**config.mk**
```make
export PLATFORM = ihp-sg13g2
export DESIGN_NAME = lab2_proc_scoreboard
export DESIGN_NICKNAME = d
export VERILOG_FILES = /design/src/rtl/lab2_proc_scoreboard.sv
export SDC_FILE = /design/constraint.sdc
export NUM_CORES = 1
export LEC_CHECK = 0
export BUFFER_PORTS_ARGS = -buffer_cell sg13g2_buf_4
export CAP_MARGIN = 5
export CORE_MARGIN = 18
export CORE_UTILIZATION = 45
export CTS_BUF_LIST = sg13g2_buf_4 sg13g2_buf_8 sg13g2_buf_16
export DETAILED_ROUTE_END_ITERATION = 10
export PLACE_DENSITY = 0.64
export SLEW_MARGIN = 20
export SYNTH_ARGS = -nofsm -noshare
export SYNTH_HDL_FRONTEND = slang
export SYNTH_SLANG_ARGS = --single-unit
```
**constraint.sdc**
```tcl
create_clock -name clk -period 2.4 [get_ports clk]
set_input_delay 0.12 -clock clk [delete_from_list [all_inputs] [get_ports clk]]
set_output_delay 0.12 -clock clk [all_outputs]
set_load 0.02 [all_outputs]
```
**src/rtl/lab2_proc_scoreboard.sv**
```systemverilog
// Register scoreboard: tracks in-flight destinations and answers stall/bypass queries for D-stage sources.
// Optional LAB2_PROC_SCOREBOARD_STATS_EN adds stall_cycles and byp_count counters.
module lab2_proc_scoreboard #(
  parameter int NREGS   = 32,
  parameter int NSTAGES = 3,
  parameter int NSRC    = 2,
  parameter int LATW    = 3
) (
  input  logic                                  clk,
  input  logic                                  reset,
  input  logic                                  issue_val,
  input  logic [$clog2(NREGS)-1:0]              issue_rd,
  input  logic                                  issue_wen,
  input  logic [LATW-1:0]                       issue_lat,
  input  logic                                  wake_val,
  input  logic [$clog2(NREGS)-1:0]              wake_rd,
  input  logic [NSTAGES-1:0]                    stage_adv,
  input  logic                                  flush,
  input  logic [NSRC*$clog2(NREGS)-1:0]         src_addr,
  input  logic [NSRC-1:0]                       src_use,
  output logic [NSRC-1:0]                       src_stall,
  output logic [NSRC*$clog2(NSTAGES+1)-1:0]     src_byp_sel,
  output logic                                  stall_D
`ifdef LAB2_PROC_SCOREBOARD_STATS_EN
  ,
  output logic [31:0]                           stall_cycles,
  output logic [31:0]                           byp_count
`endif
);

  localparam int AW = $clog2(NREGS);
  localparam int PW = $clog2(NSTAGES + 1);
  localparam logic [LATW-1:0] LAT_INF = '1;

  logic            pend_reg [NREGS];
  logic [LATW-1:0] cnt_reg  [NREGS];
  logic [PW-1:0]   pos_reg  [NREGS];
  logic            pend_next [NREGS];
  logic [LATW-1:0] cnt_next  [NREGS];
  logic [PW-1:0]   pos_next  [NREGS];

  logic issue_wr;
  assign issue_wr = issue_val & issue_wen & (issue_rd != '0);

  // Priority, lowest to highest: countdown/wake/advance, commit, issue, flush.
  always_comb begin
    logic adv;
    for (int r = 0; r < NREGS; r++) begin
      pend_next[r] = pend_reg[r];
      cnt_next[r]  = cnt_reg[r];
      pos_next[r]  = pos_reg[r];
      adv = 1'b0;
      for (int p = 1; p <= NSTAGES; p++) begin
        if (pos_reg[r] == PW'(p)) adv = stage_adv[p-1];
      end
      if (pend_reg[r]) begin
        if (wake_val && wake_rd == AW'(r))
          cnt_next[r] = '0;
        else if (cnt_reg[r] != '0 && cnt_reg[r] != LAT_INF)
          cnt_next[r] = cnt_reg[r] - LATW'(1);
        if (adv) begin
          if (pos_reg[r] == PW'(NSTAGES)) begin
            pend_next[r] = 1'b0;
            cnt_next[r]  = '0;
            pos_next[r]  = '0;
          end else begin
            pos_next[r] = pos_reg[r] + PW'(1);
          end
        end
      end
      if (issue_wr && issue_rd == AW'(r)) begin
        pend_next[r] = 1'b1;
        cnt_next[r]  = issue_lat;
        pos_next[r]  = PW'(1);
      end
      if (flush || r == 0) begin
        pend_next[r] = 1'b0;
        cnt_next[r]  = '0;
        pos_next[r]  = '0;
      end
    end
  end

  always_ff @(posedge clk or negedge reset) begin
    if (!reset) begin
      for (int r = 0; r < NREGS; r++) begin
        pend_reg[r] <= 1'b0;
        cnt_reg[r]  <= '0;
        pos_reg[r]  <= '0;
      end
    end else begin
      for (int r = 0; r < NREGS; r++) begin
        pend_reg[r] <= pend_next[r];
        cnt_reg[r]  <= cnt_next[r];
        pos_reg[r]  <= pos_next[r];
      end
    end
  end

  // Lookups use pre-update state, so an issuing instruction never sees its own write.
  for (genvar gi = 0; gi < NSRC; gi++) begin : g_src
    logic [AW-1:0] addr;
    logic          hit;
    assign addr = src_addr[gi*AW +: AW];
    assign hit  = src_use[gi] && (addr != '0) && pend_reg[addr];
    assign src_stall[gi] = hit && (cnt_reg[addr] != '0);
    assign src_byp_sel[gi*PW +: PW] = (hit && cnt_reg[addr] == '0) ? pos_reg[addr] : '0;
  end

  assign stall_D = |src_stall;

`ifdef LAB2_PROC_SCOREBOARD_STATS_EN
  logic [31:0] byp_inc;
  always_comb begin
    byp_inc = '0;
    for (int k = 0; k < NSRC; k++) begin
      byp_inc = byp_inc + 32'(|src_byp_sel[k*PW +: PW]);
    end
  end

  always_ff @(posedge clk or negedge reset) begin
    if (!reset) begin
      stall_cycles <= '0;
      byp_count    <= '0;
    end else begin
      stall_cycles <= stall_cycles + 32'(stall_D);
      byp_count    <= byp_count + byp_inc;
    end
  end
`endif

endmodule

```
==> results.cfg, run 1 <==
[outcome]
status = complete, but fails checks
violations = fanout limit

[sta]
skew_ns = 0.0109
fin_crit_ns = 2.07
slew_violations = 0
tightest_slew_ns = 0.487
rsz0062_at_grt = no
slew_headroom = 0.806
final_hold_viol_count = 0
fanout_violations = 1
finalCritPeriodShare = 0.863
fmax_ghz = 0.483
setup-violations-final = 0
finalSetupTns_ns = 0

[critical_path]
critPathBufInv = 1
worstPathRequired_ns = 2.28
crit_path_max_incr_delay_ns = 0.34
worstSetupPathType = reg2out
crit_path_frequent_cell = a21oi_1
cp.arrival_ns = 1.95
worst_setup_path_start_kind = flip-flop
worstPathMaxFanout = 5
path_cells = nor3_1 > a21oi_1 > mux4_1 > a21oi_1 > a22oi_1 > nor2_1 > buf_4
r2r_setup_slack_ns = 1.23
end_kind = output pin
worst_path_dominant_cell_family = simple AND/OR/NAND/NOR gates
critPathSlowestCell = nor3_1

[routing]
viasPerCell = 7.44
route.detailed.drc = 0
routed_wl_um = 61900
routedWlPerCell_um = 33.8
final_antenna_net_count = 0
drtPass1Iterations = 5
vias = 13608
dr.first_iter.drc_count = 923

[cells_and_area]
largest_reg_flops = 93
layout-drive-gt1-share = 0.0721
layout.cells.non_filler = 1830
layout-area-overhead-vs-synth_pct = 0.886
diodes = 0
fin_nets = 1860

[synth]
synth-main-ff-cell = dfrbpq_1
synth_top_cells_by_area = dfrbpq_1 (34%), mux4_1 (8.7%), o21ai_1 (7.1%), nor2_1 (6.1%), buf_1 (5.2%)
avgSynthCellArea_um2 = 14.3
synthDistinctLibCells = 39
yosysMostFrequentCell = nor2_1
yosysTopAreaCell = dfrbpq_1
synthTopCellsByCount = nor2_1 (226), o21ai_1 (210), buf_1 (192)
syn-cell-area_um2 = 26800
synthesis.nets = 1912
yosysWarnings = 1
netlist_instances = 1878
ys_ff_latch = 186
synth_top_area_frac = 0.340
synth-seq-area-share = 0.340

[power_and_ir_drop]
total_power_mw = 7.84
ir_worst_vdd_mv = 10.4
p_leak_nw = 2130
power_density_nw_per_um2 = 290

[global_route]
grt.total_usage = 0.102
grt_pass1_wl_um = 92400
grt_max_degree = 17
antenna_found_initial = 0
grt_pass1_vias = 12744
grt-ovfl-total = 0

[die]
taps = 0
dieWidth_um = 280
rows = 64
die-area_um2 = 78500
initial_core_util = 0.455
core_um2 = 59000
ioPinCount = 41
die_h_um = 280

[flow_run]
drv_cap = 0

[cts]
cts_made_buffers = 49
cts_buffer_depth = 3
postCtsSetupBuffers = 0
ctsResizeCount = 0
clk_latency_ns = 0.39
holdBufCountCts = 5
root_buffer = buf_8
cts_htree_levels = 5
tritoncts = built
cts.sinks = 186
clk_pin_slew_ns = 0.03

[place]
dp_cells = 1770
place.gp.congestion = 0.516
dp.final_hpwl_um = 48000
io_buffers = 40

[worst_hold_path]
hold_path.class = in2reg
power by group:
part,total [mW],internal [mW],switching (mW)
clock,3.04,1.99,1.05
combinational,0.558,0.241,0.317
sequential,4.23,4.22,0.0182
per-layer routing:
| metal | wire (um) | share of wire | global-route usage | vias up |
|---|---|---|---|---|
| Metal5 | 58 | 0.00094 | 0 | - |
| Metal4 | 4080 | 0.066 | 0.00538 | 13 |
| Metal3 | 27900 | 0.45 | 0.166 | 603 |
| Metal2 | 29800 | 0.48 | 0.246 | 6434 |
| Metal1 | - | - | - | 6558 |
final timing paths:
kind | start | end | cells after the start
min reg2reg | cnt_reg[71] | cnt_reg[71] | 2
max in group asynchronous | reset | pos_reg[38] | 5
max | cnt_reg[30] | src_byp_sel[1] | 7
min | issue_rd[0] | pend_reg[28] | 3
min in group asynchronous | reset | pos_reg[11] | 2
max reg2reg | pos_reg[20] | cnt_reg[30] | 6
placed cells by master (no fill, tap or decap), types with 18 or more instances in the layout:
cell,instances
a21oi_1,127
a221oi_1,47
a22oi_1,55
and3_1,22
buf_1,160
buf_4,40
buf_8,33
dfrbpq_1,186
inv_1,61
mux2_1,31
mux4_1,61
nand2_1,118
nand2b_1,61
nand3_1,59
nand4_1,24
nor2_1,226
nor2b_1,64
nor3_1,103
o21ai_1,210
or2_1,18
area by class of cell:
class | instances | area, um^2
multi-input combinational | 1316 | 14200
timing repair buffer | 216 | 1920
inverter | 57 | 328
fill | 3497 | 31900
clock inverter | 6 | 32.7
sequential | 186 | 9110
clock buffer | 49 | 1500
through the flow:
step | hold slack, ns | util | area (um^2) | worst slack (ns)
6_report | 0.0593 | 0.459 | 27100 | 0.329
3_3_place_gp | 0.295 | 0.431 | 25400 | 0.724
3_5_place_dp | 0.296 | 0.431 | 25400 | 0.696
2_1_floorplan | 0.217 | - | 26800 | 1.10
5_1_grt | 0.0322 | 0.459 | 27100 | 0.218
4_1_cts | 0.00177 | 0.459 | 27100 | 0.404
cell families (layout without fill, tap and decap cells):
| kind of cell | Yosys count | after routing | synth area share |
|---|---|---|---|
| simple gates | 762 | 762 | 0.246 |
| compound gates | 448 | 448 | 0.166 |
| buf+inv | 376 | 328 | 0.132 |
| flops | 186 | 186 | 0.340 |
| mux | 93 | 93 | 0.108 |
| xor+xnor | 13 | 13 | 0.00704 |
worst reg2reg max path, stage by stage (launching register included):
cell	delay (ns)
dfrbpq_1	0.27
nand3_1	0.11
o21ai_1	0.17
nor4_1	0.21
a21oi_1	0.08
o21ai_1	0.09
nor2b_1	0.11
Note: power is estimated with default switching activity, not from simulation.
==> run 2, diff against run 1 <==
--- a/config.mk
+++ b/config.mk
@@ -8,10 +8,10 @@
 export BUFFER_PORTS_ARGS = -buffer_cell sg13g2_buf_4
 export CAP_MARGIN = 5
 export CORE_MARGIN = 18
-export CORE_UTILIZATION = 45
+export CORE_UTILIZATION = 65
 export CTS_BUF_LIST = sg13g2_buf_4 sg13g2_buf_8 sg13g2_buf_16
 export DETAILED_ROUTE_END_ITERATION = 10
-export PLACE_DENSITY = 0.64
+export PLACE_DENSITY = 0.87
 export SLEW_MARGIN = 20
 export SYNTH_ARGS = -nofsm -noshare
 export SYNTH_HDL_FRONTEND = slang
==> run 2 against run 1 <==
  * Global-route usage rose by 3.3 points
  * Highest routed layer unchanged
  * Via count rose by 4.1%
  * The flow still finishes with violations (fanout limit)
  * Register-to-register slack better by 0.04 ns
  * Critical endpoint is now src_byp_sel[3]
==> results.cfg, run 2 (same netlist as run 1, synthesis figures left out) <==
[cts]
cts_buffer_depth = 3
root_buffer = buf_8
clk_pin_slew_ns = 0.03
cts_htree_levels = 5
holdBufCountCts = 4
clk_latency_ns = 0.39
tritoncts = built
cts_made_buffers = 49
cts.sinks = 186
ctsResizeCount = 0
postCtsSetupBuffers = 0

[critical_path]
crit_path_start = cnt_reg[24]
critical_path.endpoint = src_byp_sel[3]
path_cells = nor3_1 > a22oi_1 > mux4_1 > a221oi_1 > o21ai_1 > nor2_1 > buf_4
path_depth = 7
critPathBufInv = 1
r2r-end = cnt_reg[52]
cp.arrival_ns = 1.92
worstSetupPathType = reg2out
end_kind = output pin
worstPathRequired_ns = 2.28
worst_path_dominant_cell_family = compound AO/OA/AOI/OAI gates
worst_setup_path_start_kind = flip-flop
crit_path_max_incr_delay_ns = 0.28
r2r_setup_slack_ns = 1.27
worstPathMaxFanout = 7
rr_startpoint = pend_reg[17]
critPathSlowestCell = nor3_1
ff2ff_path_depth = 6

[routing]
final_antenna_net_count = 0
route.detailed.drc = 0
dr.first_iter.drc_count = 1596
vias = 14160
drtPass1Iterations = 5
routedWlPerCell_um = 32.9
viasPerCell = 7.75
routed_wl_um = 60100

[global_route]
grt.total_usage = 0.136
grt_pass1_wl_um = 91100
grt_max_degree = 17
antenna_found_initial = 0
grt-ovfl-total = 0
grt_pass1_vias = 12725

[cells_and_area]
layout-area-overhead-vs-synth_pct = 0.771
layout-drive-gt1-share = 0.0722
layout_common_cells = nor2_1 (226), o21ai_1 (210), dfrbpq_1 (186)
diodes = 0
fin_nets = 1857
mostFrequentLayoutCell = nor2_1
largest_reg_flops = 93

[die]
die-area_um2 = 57200
ioPinCount = 41
initial_core_util = 0.661
dieWidth_um = 239
taps = 0
core_um2 = 40600
die_h_um = 239
rows = 53

[power_and_ir_drop]
power_density_nw_per_um2 = 288
ir_worst_vdd_mv = 10.7
p_leak_nw = 1000
total_power_mw = 7.79

[worst_hold_path]
hold_path.class = in2reg

[sta]
fmax_ghz = 0.490
skew_ns = 0.0138
setup-violations-final = 0
finalCritPeriodShare = 0.851
final_hold_viol_count = 0
slew_violations = 0
tightest_slew_ns = 0.562
slew_headroom = 0.776
finalSetupTns_ns = 0
fin_crit_ns = 2.04
rsz0062_at_grt = no
fanout_violations = 1

[place]
io_buffers = 40
dp.final_hpwl_um = 45400
place.gp.congestion = 0.551

[outcome]
violations = fanout limit
status = complete, but fails checks

[flow_run]
drv_cap = 0
[run 2: cell types whose count changed in the layout (fill, tap and decap cells not counted), sizes merged]
cell,before,now
buf,260,258
dlygate4sd3,5,4
[run 2: metal layers]
layer / wire length [um] / global-route usage / up-vias / share of wire
Metal3: 24700 / 0.195 / 1024 / 0.41
Metal4: 7470 / 0.0226 / 30 / 0.12
Metal2: 27700 / 0.344 / 6565 / 0.46
Metal5: 250 / 0 / - / 0.0042
Metal1: - / - / 6541 / -
[run 2: per-stage QoR]
step	utilization	instance area, um^2	cells	setup WS (ns)	hold slack (ns)
6_report	0.666	27000	1827	0.357	0.0546
5_1_grt	0.666	27000	1827	0.200	0.0161
4_1_cts	0.666	27000	1827	0.313	0.0277
3_5_place_dp	0.626	25400	1768	0.667	0.336
3_3_place_gp	0.626	25400	1768	0.703	0.331
2_1_floorplan	-	26800	1878	1.10	0.217
[run 2: how the worst min path moves through the flow]
stage	endpoint	depth (start not counted)	slack (ns)	from
floorplan	cnt_reg[0]	0	0.22	reset
global placement	cnt_reg[80]	2	0.33	cnt_reg[80]
detailed placement	cnt_reg[38]	2	0.34	cnt_reg[38]
finish	pos_reg[61]	4	0.05	stage_adv[0]
global route	pos_reg[61]	4	0.02	stage_adv[0]
CTS	pos_reg[61]	4	0.03	stage_adv[0]
[run 2: layout make-up]
type | instances | area (um^2)
multi-input combinational | 1316 | 14200
timing repair buffer | 213 | 1890
clock buffer | 49 | 1500
inverter | 57 | 328
sequential | 186 | 9110
fill | 1953 | 13600
clock inverter | 6 | 32.7
[run 2: power by group]
group | internal, mW | switching, mW
Combinational | 0.240 | 0.315
Sequential | 4.22 | 0.0180
Clock | 1.99 | 1.01
[run 2: worst register-to-register path, stage delays in order (launching register included)]
cell and delay, ns:
dfrbpq_1 0.28, buf_1 0.17, nand2_1 0.10, nor4_1 0.17, a21oi_1 0.08, o21ai_1 0.10
nor2b_1 0.11
==> run 3, diff against run 2 <==
--- a/config.mk
+++ b/config.mk
@@ -7,6 +7,7 @@
 export LEC_CHECK = 0
 export BUFFER_PORTS_ARGS = -buffer_cell sg13g2_buf_4
 export CAP_MARGIN = 5
+export CORE_ASPECT_RATIO = 1.5
 export CORE_MARGIN = 18
 export CORE_UTILIZATION = 65
 export CTS_BUF_LIST = sg13g2_buf_4 sg13g2_buf_8 sg13g2_buf_16
==> run 3 against run 2 <==
  * The flow still finishes with violations (fanout limit)
  * Global-route usage increased by 0.17 points
  * Register-to-register slack lost 0.02 ns
  * Clock skew shrank 0.0037 ns
  * Routed wire length down 0.42%
  * Largest cell class unchanged
==> results.cfg, run 3 (same netlist as run 1, synthesis figures left out) <==
[cts]
root_buffer = buf_8
postCtsSetupBuffers = 0
cts_buffer_depth = 3
tritoncts = built
cts.sinks = 186
clk_latency_ns = 0.38
ctsResizeCount = 0
cts_htree_levels = 5
clk_pin_slew_ns = 0.03
holdBufCountCts = 3
cts_made_buffers = 49

[place]
io_buffers = 40
dp.final_hpwl_um = 46600
place.gp.congestion = 0.566
dp_cells = 1770

[power_and_ir_drop]
pwr-share-seq = 0.544
p_clk_frac = 0.385
total_power_mw = 7.78
p_sw_mw = 1.34
intPower_mw = 6.44
p_leak_nw = 1000
ir_worst_vdd_mv = 5.74
power_density_nw_per_um2 = 288
swShare = 0.172
pwr-share-comb = 0.071

[sta]
final_hold_viol_count = 0
fmax_ghz = 0.514
slew_headroom = 0.783
finalCritPeriodShare = 0.811
skew_ns = 0.0101
fanout_violations = 1
tightest_slew_ns = 0.545
finalSetupTns_ns = 0
setup-violations-final = 0
rsz0062_at_grt = no
slew_violations = 0
fin_crit_ns = 1.95

[worst_hold_path]
hold_path.class = in2reg
worstHoldStart = flush

[global_route]
grt_max_degree = 17
antenna_found_initial = 0
grt_pass1_wl_um = 91500
grt.total_usage = 0.137
grt-ovfl-total = 0
grt_pass1_vias = 12752

[critical_path]
crit_path_start = cnt_reg[7]
critPathBufInv = 1
worst_setup_path_start_kind = flip-flop
path_cells = nor3_2 > a22oi_1 > mux4_1 > a21oi_1 > nor2b_1 > a21o_1 > or2_1 > buf_4
end_kind = output pin
crit_path_max_incr_delay_ns = 0.24
worstPathRequired_ns = 2.28
critPathSlowestCell = nor3_2
worst_path_dominant_cell_family = compound AO/OA/AOI/OAI gates
worstSetupPathType = reg2out
worstPathMaxFanout = 5
cp.arrival_ns = 1.83
rr_startpoint = pos_reg[22]

[cells_and_area]
layout-area-overhead-vs-synth_pct = 0.744
diodes = 0
fin_nets = 1858
layout.cells.non_filler = 1828
largest_reg_flops = 93
fin_util = 0.666
layout-drive-gt1-share = 0.0706
fillerInstances = 1954
layout_common_cells = nor2_1 (226), o21ai_1 (210), dfrbpq_1 (186)
mostFrequentLayoutCell = nor2_1

[die]
die_h_um = 285
taps = 0
core_um2 = 40600
initial_core_util = 0.661
rows = 65
die-area_um2 = 57500
dieWidth_um = 202
ioPinCount = 41

[routing]
dr.first_iter.drc_count = 1576
vias = 14247
routed_wl_um = 59800
final_antenna_net_count = 0
viasPerCell = 7.79
route.detailed.drc = 0
drtPass1Iterations = 5
routedWlPerCell_um = 32.7

[outcome]
status = complete, but fails checks
violations = fanout limit

[flow_run]
drv_cap = 0
==> run 3: changes by cell type in the layout (fill, tap and decap cells not counted) <==
cell           previous run  this run
buf_1                   158       163
buf_2                    11         8
dlygate4sd3_1             4         3
==> run 3: per-stage QoR <==
stage	hold slack, ns	worst slack, ns	area, um^2
2_1_floorplan	0.217	1.10	26800
3_3_place_gp	0.330	0.728	25400
3_5_place_dp	0.336	0.680	25400
4_1_cts	0.0257	0.390	27000
5_1_grt	0.0202	0.298	27000
6_report	0.0453	0.453	27000
==> run 3: power groups by stage <==
stage / sequential [mW] / combinational (mW) / clock, mW
floorplan: 4.26 / 0.402 / 0
global placement: 4.27 / 0.526 / 0
detailed placement: 4.27 / 0.536 / 0
CTS: 4.23 / 0.542 / 2.99
global route: 4.23 / 0.582 / 3.13
finish: 4.24 / 0.550 / 3.00
==> run 3: worst register-to-register path, stage delays in order (launching register included) <==
cell      delay (ns)
dfrbpq_1        0.26
nand3_1         0.10
o21ai_1         0.15
o21ai_1         0.15
a21oi_1         0.10
o21ai_1         0.15
nor2b_1         0.12
==> run 3: routing by layer <==
layer	global-route usage	wire length (um)
Metal5	0	95
Metal3	0.169	21600
Metal2	0.374	28400
Metal4	0.0358	9770
==> run 3: cell type report <==
class	count	area, um^2	area share
Multi-Input combinational cell	1316	14200	0.524
Clock buffer	49	1500	0.0557
Inverter	57	328	0.0122
Sequential cell	186	9110	0.337
Timing Repair Buffer	214	1890	0.0698
Clock inverter	6	32.7	0.00121
==> run 3: final timing paths <==
path | endpoint | slack, ns | cells after the start
setup / recovery | stall_D | 0.45 | 8
hold / removal | cnt_reg[14] | 0.05 | 3
setup reg to reg | cnt_reg[34] | 1.25 | 6
hold reg to reg | cnt_reg[71] | 0.35 | 2
max in group asynchronous | cnt_reg[64] | 1.33 | 5
min in group asynchronous | pend_reg[10] | 0.35 | 2
